`src/rtl/rs_bank_pkg.sv`:
```
// rs_bank_pkg: shared packet types, widths and the reset NOP packet for the reservation-station bank
package rs_bank_pkg;
  localparam int XLEN = 32;
  localparam int ROB_LEN = 16;
  localparam int TAG_BITS = $clog2(ROB_LEN);
  typedef struct packed {
    logic valid;
    logic [XLEN-1:0] pc;
    logic [31:0] inst;
    logic [XLEN-1:0] rs1_value;
    logic [XLEN-1:0] rs2_value;
  } ID_PACKET;
  typedef struct packed {
    logic rs1_ready;
    logic [TAG_BITS-1:0] rs1_tag;
    logic rs2_ready;
    logic [TAG_BITS-1:0] rs2_tag;
  } MT2RS_PACKET;
  typedef struct packed {
    logic valid;
    logic [XLEN-1:0] pc;
    logic [31:0] inst;
    logic [TAG_BITS-1:0] dest_reg_idx;
    logic [XLEN-1:0] rs1_value;
    logic [XLEN-1:0] rs2_value;
  } IS_PACKET;
  localparam IS_PACKET NOP_PACKET = '{valid: 1'b0, pc: '0, inst: 32'h0000_0013, dest_reg_idx: '0, rs1_value: '0, rs2_value: '0};
endpackage

```
`src/rtl/rs_slot.sv`:
```
// rs_slot: one reservation-station entry with dispatch-time CDB bypass, CDB wakeup (lowest port wins) and ready flag
module rs_slot
  import rs_bank_pkg::*;
#(
  parameter int CDB_WIDTH = 2,
  parameter int TAG_W = TAG_BITS
) (
  input  logic clock,
  input  logic reset_n,
  input  logic squash,
  input  logic load,
  input  logic free,
  input  ID_PACKET id_packet_in,
  input  MT2RS_PACKET mt2rs_packet_in,
  input  logic [TAG_W-1:0] rob_tag_in,
  input  logic [CDB_WIDTH-1:0] cdb_valid,
  input  logic [CDB_WIDTH-1:0][TAG_W-1:0] cdb_tag,
  input  logic [CDB_WIDTH-1:0][XLEN-1:0] cdb_value,
  output logic busy,
  output logic ready,
  output IS_PACKET packet
);
  logic [TAG_W-1:0] tag1, tag2, in_tag1, in_tag2, nxt_tag1, nxt_tag2;
  logic [XLEN-1:0] nxt_val1, nxt_val2;
  always_comb begin
    in_tag1 = load ? (mt2rs_packet_in.rs1_ready ? '0 : mt2rs_packet_in.rs1_tag) : tag1;
    in_tag2 = load ? (mt2rs_packet_in.rs2_ready ? '0 : mt2rs_packet_in.rs2_tag) : tag2;
    nxt_tag1 = in_tag1;
    nxt_tag2 = in_tag2;
    nxt_val1 = load ? id_packet_in.rs1_value : packet.rs1_value;
    nxt_val2 = load ? id_packet_in.rs2_value : packet.rs2_value;
    for (int k = CDB_WIDTH - 1; k >= 0; k--) begin
      if (cdb_valid[k] && in_tag1 != '0 && cdb_tag[k] == in_tag1) begin
        nxt_tag1 = '0;
        nxt_val1 = cdb_value[k];
      end
      if (cdb_valid[k] && in_tag2 != '0 && cdb_tag[k] == in_tag2) begin
        nxt_tag2 = '0;
        nxt_val2 = cdb_value[k];
      end
    end
  end
  always_ff @(posedge clock) begin
    if (!reset_n || squash) begin
      busy <= 1'b0;
      tag1 <= '0;
      tag2 <= '0;
      packet <= NOP_PACKET;
    end else if (load) begin
      busy <= 1'b1;
      tag1 <= nxt_tag1;
      tag2 <= nxt_tag2;
      packet <= '{valid: 1'b1, pc: id_packet_in.pc, inst: id_packet_in.inst, dest_reg_idx: rob_tag_in,
                  rs1_value: nxt_val1, rs2_value: nxt_val2};
    end else begin
      busy <= busy && !free;
      tag1 <= nxt_tag1;
      tag2 <= nxt_tag2;
      packet.rs1_value <= nxt_val1;
      packet.rs2_value <= nxt_val2;
    end
  end
  assign ready = busy && tag1 == '0 && tag2 == '0;
endmodule

```
`src/rtl/rs_bank.sv`:
```
// rs_bank: RS_DEPTH-entry reservation station, lowest-free dispatch, select lowest-index ready (oldest ready when RS_AGE_SELECT_EN)
module rs_bank
  import rs_bank_pkg::*;
#(
  parameter int RS_DEPTH = 8,
  parameter int CDB_WIDTH = 2,
  parameter int TAG_W = $clog2(ROB_LEN)
) (
  input  logic clock,
  input  logic reset_n,
  input  logic dispatch_valid,
  input  ID_PACKET id_packet_in,
  input  MT2RS_PACKET mt2rs_packet_in,
  input  logic [TAG_W-1:0] rob_tag_in,
  input  logic [CDB_WIDTH-1:0] cdb_valid,
  input  logic [CDB_WIDTH-1:0][TAG_W-1:0] cdb_tag,
  input  logic [CDB_WIDTH-1:0][XLEN-1:0] cdb_value,
  input  logic issue_ready,
  input  logic squash,
  output logic dispatch_ready,
  output logic issue_valid,
  output IS_PACKET issue_packet,
  output logic [$clog2(RS_DEPTH):0] free_count
);
  localparam int IW = $clog2(RS_DEPTH);
  logic [RS_DEPTH-1:0] busy, ready, load, free;
  IS_PACKET pkts [RS_DEPTH];
  logic [IW-1:0] free_idx, sel;
  logic do_disp, do_issue;
  always_comb begin
    free_idx = '0;
    free_count = '0;
    for (int i = RS_DEPTH - 1; i >= 0; i--) begin
      free_idx = busy[i] ? free_idx : IW'(i);
      free_count = free_count + (IW+1)'(!busy[i]);
    end
  end
`ifdef RS_AGE_SELECT_EN
  logic [IW-1:0] rank [RS_DEPTH];
  logic [IW-1:0] best;
  logic found;
  always_comb begin
    sel = '0;
    best = '0;
    found = 1'b0;
    for (int i = 0; i < RS_DEPTH; i++) begin
      if (ready[i] && (!found || rank[i] > best)) begin
        sel = IW'(i);
        best = rank[i];
        found = 1'b1;
      end
    end
  end
  always_ff @(posedge clock) begin
    for (int i = 0; i < RS_DEPTH; i++) begin
      if (!reset_n || squash || load[i]) rank[i] <= '0;
      else if (busy[i] && !free[i]) rank[i] <= rank[i] + IW'(do_disp) - IW'(do_issue && rank[i] > rank[sel]);
    end
  end
`else
  always_comb begin
    sel = '0;
    for (int i = RS_DEPTH - 1; i >= 0; i--) sel = ready[i] ? IW'(i) : sel;
  end
`endif
  assign dispatch_ready = !(&busy);
  assign issue_valid = |ready;
  assign issue_packet = issue_valid ? pkts[sel] : NOP_PACKET;
  assign do_disp = dispatch_valid && dispatch_ready && !squash;
  assign do_issue = issue_valid && issue_ready && !squash;
  for (genvar g = 0; g < RS_DEPTH; g++) begin : g_slot
    assign load[g] = do_disp && free_idx == IW'(g);
    assign free[g] = do_issue && sel == IW'(g);
    rs_slot #(.CDB_WIDTH(CDB_WIDTH), .TAG_W(TAG_W)) u_slot (
      .clock(clock), .reset_n(reset_n), .squash(squash), .load(load[g]), .free(free[g]),
      .id_packet_in(id_packet_in), .mt2rs_packet_in(mt2rs_packet_in), .rob_tag_in(rob_tag_in),
      .cdb_valid(cdb_valid), .cdb_tag(cdb_tag), .cdb_value(cdb_value),
      .busy(busy[g]), .ready(ready[g]), .packet(pkts[g])
    );
  end
endmodule

```
`config.mk`:
```
export PLATFORM = asap7
export DESIGN_NAME = rs_bank
export DESIGN_NICKNAME = d
export VERILOG_FILES = /design/src/rtl/rs_bank_pkg.sv /design/src/rtl/rs_slot.sv /design/src/rtl/rs_bank.sv
export SDC_FILE = /design/constraint.sdc
export NUM_CORES = 2
export LEC_CHECK = 0
export ABC_AREA = 1
export BUFFER_PORTS_ARGS = -buffer_cell BUFx2_ASAP7_75t_R
export CORE_ASPECT_RATIO = 0.7
export CORE_MARGIN = 1
export CORE_UTILIZATION = 45
export CORNER = TC
export CTS_BUF_LIST = BUFx2_ASAP7_75t_R
export CTS_CLUSTER_DIAMETER = 5
export DETAILED_ROUTE_END_ITERATION = 16
export PLACE_DENSITY = 0.65
export SETUP_SLACK_MARGIN = 50.0
export SYNTH_ARGS = -nofsm -noshare
export SYNTH_HDL_FRONTEND = slang
export SYNTH_HIERARCHICAL = 1
export SYNTH_MINIMUM_KEEP_SIZE = 0
export SYNTH_SLANG_ARGS = --single-unit
export TNS_END_PERCENT = 30
```
`constraint.sdc`:
```
# times in ps, capacitances in fF
create_clock -name clock -period 1385 [get_ports clock]
set_input_delay 69.25 -clock clock [delete_from_list [all_inputs] [get_ports clock]]
set_output_delay 69.25 -clock clock [all_outputs]
set_load 3 [all_outputs]
```
After elaboration in Yosys (flattened, before gate mapping)

Cells that the tools add are included.

Flip-flop bits (word level): 1136
Input bits: 222
Output and inout bits: 139
Logic and storage cells: 417

$add $sub $neg: 7
Magnitude comparators: 1
Eq/ne operators: 46
Multiplexer cells: 94
Bitwise gates (word level): 1
Reductions and logical operators: 196

Operators by type and width:

| operator                                                        | count |
|---|---|
| 32-bit two-way mux                                              | 48 |
| 133-bit binary-select mux with 3-bit select                     | 1 |
| 133-bit two-way mux                                             | 3 |
| 4-bit == test                                                   | 32 |
| 1-bit logical AND                                               | 108 |
| 4-bit two-way mux                                               | 18 |
| 4-bit logical NOT                                               | 16 |
| 4-bit nonzero test                                              | 16 |
| 3-bit two-way mux                                               | 16 |
| 3-bit nonzero test                                              | 16 |
| 3-bit OR reduction                                              | 16 |
| 3-bit == test, second input constant                            | 8 |
| 1-bit logical NOT                                               | 19 |
| 4-bit by 1-bit adder with 4-bit output                          | 4 |
| 3-bit by 2-bit == test with 1-bit output, second input constant | 4 |
| 1-bit two-way mux                                               | 8 |
| 8-bit AND reduction                                             | 1 |
| 8-bit OR reduction                                              | 1 |
| 3-bit by 1-bit == test with 1-bit output, second input constant | 2 |
| 3-bit logical NOT                                               | 2 |
| 3-bit by 1-bit adder with 4-bit output                          | 1 |
| 4-bit >= comparator, second input constant                      | 1 |
| 3-bit NOT with 4-bit output                                     | 1 |
| 2-bit by 1-bit adder with 3-bit output                          | 1 |
| other kinds (2)                                                 | 2 |

Logic depth before layout (Yosys ltp)

Word-level depth: 16
Gate-level depth with buffers: 22

Cells and area by module

The synthesis kept the hierarchy.

Modules (own cells, without submodules):

| module  | instances | cells each | area an instance (um^2) |
|---|---|---|---|
| rs_slot | 8         | 1138       | 141.790 |
| rs_bank | 1         | 2308       | 223.322 |

Least setup slack after synthesis

OpenSTA, ideal clock, no wires.

Path type: register -> register
From: reg g_slot[6].u_slot.busy
To: reg g_slot[1].u_slot/packet[34] (netlist name)
Setup time: 20.3 ps
Arrival time: 487.8 ps
Data required time: 1364.7 ps
Path slack: 876.9 ps
Stages on the path, launching flop included: 21
Path buffers: 1
Clock period less this slack: 508.1 ps
Path through: DFFHQNx1 INVx1 INVx1 OAI21x1 AO21x1 AND2x2 INVx1 AO21x1 OR2x2 NOR2x1 INVx1 NAND2x1 OAI21x1 XOR2x2 NOR2x1 NAND3x1 NAND2x2 BUFx2 OAI21x1 NOR2x1 NOR2x1

Word-level cells in the longest chain between the ends: 15
Elaborated cells between the ends (all ways): 24
Those cells by class: 3 x eq/ne; 10 x mux; 11 x reduce/logical

Ends and longest elaborated chain:

| element                                  | line          | source |
|---|---|---|
| start: declaration                       | rs_slot.sv:19 | `output logic busy,` |
| start signal: assignment                 | rs_slot.sv:56 | `busy <= busy && !free;` |
| 3-bit two-way mux (7 in a row)           | rs_bank.sv:34 | `free_idx = busy[i] ? free_idx : IW'(i);` |
| 3-bit by 1-bit == test with 1-bit output | rs_bank.sv:72 | `assign load[g] = do_disp && free_idx == IW'(g);` |
| 1-bit logical AND *                      | rs_bank.sv:72 |  |
| net load[1]                              | rs_bank.sv:26 | `logic [RS_DEPTH-1:0] busy, ready, load, free;` |
| 4-bit two-way mux                        | rs_slot.sv:26 | `in_tag1 = load ? (mt2rs_packet_in.rs1_ready ? '0 : mt2rs_packet_in.rs1_tag) : tag1;` |
| 4-bit nonzero test                       | rs_slot.sv:33 | `if (cdb_valid[k] && in_tag1 != '0 && cdb_tag[k] == in_tag1) begin` |
| 1-bit logical AND (2 in a row)           | rs_slot.sv:33 |  |
| 32-bit two-way mux (2 in a row)          | rs_slot.sv:33 |  |
| end signal: assignment                   | rs_slot.sv:53 | `packet <= '{valid: 1'b1, pc: id_packet_in.pc, inst: id_packet_in.inst, dest_reg_idx: rob_tag_in,` |
| end: declaration                         | rs_slot.sv:21 | `output IS_PACKET packet` |

Mark *: on every way through the listed nets, which the timed path passes. The rest lies on a longest branch.
A chain may end at the register's enable or synchronous reset.

==> impl_metrics.csv <==
group,metric,value,unit
run_status,violations,"max-slew violations",
run_status,outcome,"finished, violations left",
global_route,grt_first_pass_wirelength,66.3,mm
floorplanning,die_w,67.7,um
clocking,cts_buffer_depth,4,
pwr,p_total,1970,uW
sta,rsz0062_at_grt,"false",
synth,syn_avg_cell_area,0.119,um^2
worst_setup_path,ff2ff_setup_slack,460,ps
synth,synth-seq-cells,1136,
synth,yosysSeqAreaShare,0.244,
sta,worst_slew_pin_slew,322,ps
floorplanning,coreArea,2990,um^2
synth,yosysWarnings,40,
sta,hold_viol_final,0,
worst_setup_path,r2r_start,"g_slot[5].u_slot/busy$_SDFF_PP0_",
detailed_routing,drcViolationCount,0,
worst_setup_path,cp-end-kind,"output pin",
global_route,top_usage_layer,"M2",
layout,areaGrowthSynthToFinish,8.46,%
detailed_routing,via_per_inst,8.84,
run,max-cap-violations,0,
worst_setup_path,required,1316,ps
placed_design,routabilityCongestion,0.622,
floorplanning,initial_core_util,0.453,
global_route,m3_usage,0.311,
clocking,cts_sinks,1136,
layout,num-fill-cells,14898,
placed_design,dp_hpwl,29.5,mm
sta,max_freq,919,MHz
detailed_routing,route.m4.wl,9.10,mm
worst_setup_path,worstSetupStartpointType,"flip-flop",
pwr,pwr_density_cell,1340,nW/um^2
synth,synth_nets,11637,
clocking,cts_setup_buffers,0,
placed_design,port_buffers,359,
clocking,clock_latency,175,ps
detailed_routing,drt-total-wl,48.0,mm
synth,syn_area,1360,um^2
sta,setup_tns,0,ps
clocking,cts_made_buffers,225,
clocking,cts-root-buf,"BUFx2",
worst_setup_path,cp_data_arrival_time,1019,ps
layout,multi_input_area,886,um^2
layout,seq_area,331,um^2
worst_hold_path,hold_path_depth,8,
worst_setup_path,rr_worst_depth,22,
detailed_routing,wl_m2,16.2,mm
global_route,grt_usage,0.171,
worst_hold_path,hp-start,"id_packet_in[4]",
clocking,cts_tree,"built",
sta,finalSetupViolCount,0,
floorplanning,die_h,48.0,um
detailed_routing,drtPass1Iterations,5,
detailed_routing,vias,116888,
global_route,grt_use_m2,0.397,
detailed_routing,drt-initial-drc-count,1579,
worst_hold_path,hold_class,"primary input to flip-flop",
pwr,leakagePower,1.36,uW
worst_setup_path,critPathMaxFanout,44,
sta,slew_violations,6,
worst_hold_path,worstHoldEndpoint,"g_slot[5].u_slot/packet[4]$_SDFFE_PP0P_",
layout,drive_gt1_frac,0.288,
detailed_routing,detail-route-antenna-nets,0,
global_route,grtUsagem4,0.0899,
floorplanning,dieArea,3240,um^2
global_route,grt-ovfl-total,0,
layout,diodes,0,
pwr,peakVddDrop,0.000683,V
worst_setup_path,critical_path_class,"flip-flop to output pin",
layout,finalNetCount,12782,
detailed_routing,routedWlPerCell,3.63,um
sta,worst_clock_skew,23.8,ps
sta,max-slew-margin-rel,-0.00532,
worst_setup_path,timing.rr.end,"g_slot[6].u_slot/packet[45]$_SDFFE_PP0P_",
sta,fin_crit,1089,ps
clocking,clkTransAtPathRegs,29,ps
detailed_routing,route.m3.wl,20.7,mm
synth,synth_cell_type_count,29,
global_route,grt_pass1_vias,102197,
global_route,grt_start_max_net_pins,149,
clocking,cts.htree.levels,4,
synth,syn-instance-count,11412,
floorplanning,pin_count,361,
floorplanning,rows,169,
sta,timing.final.crit_share,0.786,
[critical path, cell delays in order (launching register included)]
cell,delay (ps)
DFFHQNx1,60
AND4x1,35
AND4x1,101
NOR2x2,111
BUFx3,110
BUFx3,75
BUFx3,102
NAND2x1,33
AOI21x1,15
OAI21x1,22
AOI21x1,20
BUFx2,35
[cell usage in the layout (no fill, tap or decap), types with 26 or more instances in the layout]
cell	count
OAI21x1	2134
BUFx2	1918
INVx1	1496
NOR2x1	1455
DFFHQNx1	1136
NAND3x1	1074
OA21x2	1056
AOI21x1	967
NAND2x1	638
BUFx3	183
XOR2x2	163
AND2x2	95
INVx2	83
BUFx6f	62
OAI22x1	53
OR3x1	27
NAND2x2	26
[registers in the layout (all words and copies together) (netlist names)]
name / count
g_slot.u_slot/packet: 1064
g_slot.u_slot/tag1: 32
g_slot.u_slot/tag2: 32
g_slot.u_slot/busy: 8
[report_power, final]
part,switching [uW],internal [uW]
combinational,238,106
clock,413,237
sequential,1.49,971
[timing repair]
| item | in CTS | in global routing |
|---|---|---|
| gates resized for setup | 0 | 0 |
| hold buffers | 1202 | 42 |
| endpoints found under the hold margin | 1128 | 93 |
[final cells by class]
| class | instances | area share |
|---|---|---|
| clock buffers | 315 | 0.0156 |
| multi-input cells | 7798 | 0.602 |
| well taps | 509 | 0.0101 |
| inverters | 1539 | 0.0463 |
| clock inverters | 65 | 0.00275 |
| repair buffers | 1857 | 0.0984 |
| flip-flops and latches | 1136 | 0.225 |
[metrics by stage]
step	utilization	worst slack (ps)	hold WS, ps	cells	instance area [um^2]
final	0.492	296	16.4	13219	1470
after global routing	0.492	269	0.0336	13219	1470
after CTS	0.490	325	0.0220	13172	1470
after detailed placement	0.452	519	68.9	11590	1350
after global placement	0.452	525	69.0	11589	1350
after floorplan	-	877	67.5	11412	1360
[Yosys cell counts]
| library cell | instances | area, um^2 |
|---|---|---|
| OA21x2 | 1056 | 108 |
| BUFx6f | 14 | 2.04 |
| AND4x1 | 17 | 1.74 |
| NOR2x2 | 25 | 3.65 |
| AND3x1 | 21 | 1.84 |
| AND2x2 | 95 | 8.31 |
| AOI22x1 | 1 | 0.146 |
| OR2x2 | 17 | 1.49 |
| BUFx5 | 13 | 1.52 |
| FAx1 | 3 | 0.612 |
| NAND3x1 | 1074 | 172 |
| NOR2x1 | 1455 | 127 |
| NAND2x2 | 26 | 3.79 |
| OAI21x1 | 2134 | 249 |
| INVx1 | 1521 | 66.5 |
| INVx2 | 18 | 1.05 |
| AOI21x1 | 967 | 113 |
| BUFx3 | 141 | 12.3 |
| XNOR2x2 | 1 | 0.160 |
| XOR2x2 | 163 | 26.1 |
| OAI22x1 | 53 | 7.73 |
| BUFx4 | 5 | 0.510 |
| AO21x1 | 6 | 0.525 |
| NAND2x1 | 638 | 55.8 |
| NOR3x1 | 19 | 3.05 |
| BUFx4f | 5 | 0.583 |
| DFFHQNx1 | 1136 | 331 |
| BUFx2 | 761 | 55.5 |
| OR3x1 | 27 | 2.36 |
[routing by layer]
metal / part of all wire / vias up
M1: - / 39639
M2: 0.34 / 63297
M3: 0.43 / 12181
M4: 0.19 / 1640
M5: 0.039 / 113
M6: 0.0024 / 18
M7: 0.00056 / -
[cells by family after synthesis]
family,share of synthesized area
AO/OA/AOI/OAI,0.352
XOR/XNOR,0.0194
adder cells (fa/ha/maj),0.000451
buffers and inverters,0.103
flip-flops,0.244
AND/OR/NAND/NOR,0.281
[worst max path at each step]
| stage | start | end | slack, ps | cells past startpoint |
|---|---|---|---|---|
| 5_1_grt | g_slot[0].u_slot/tag2[2]$_SDFF_PP0_ | issue_packet[85] | 269 | 11 |
| 6_report | g_slot[0].u_slot/tag2[2]$_SDFF_PP0_ | issue_packet[85] | 296 | 11 |
| 4_1_cts | g_slot[0].u_slot/tag2[2]$_SDFF_PP0_ | issue_packet[85] | 325 | 11 |
| 2_1_floorplan | g_slot[6].u_slot/busy$_SDFF_PP0_ | g_slot[1].u_slot/packet[34]$_SDFFE_PP0P_ | 877 | 20 |
| 3_5_place_dp | g_slot[0].u_slot/tag2[0]$_SDFF_PP0_ | issue_packet[85] | 519 | 11 |
| 3_3_place_gp | g_slot[0].u_slot/tag2[0]$_SDFF_PP0_ | issue_packet[83] | 525 | 11 |
No activity file was read; power rests on OpenSTA's default activity.
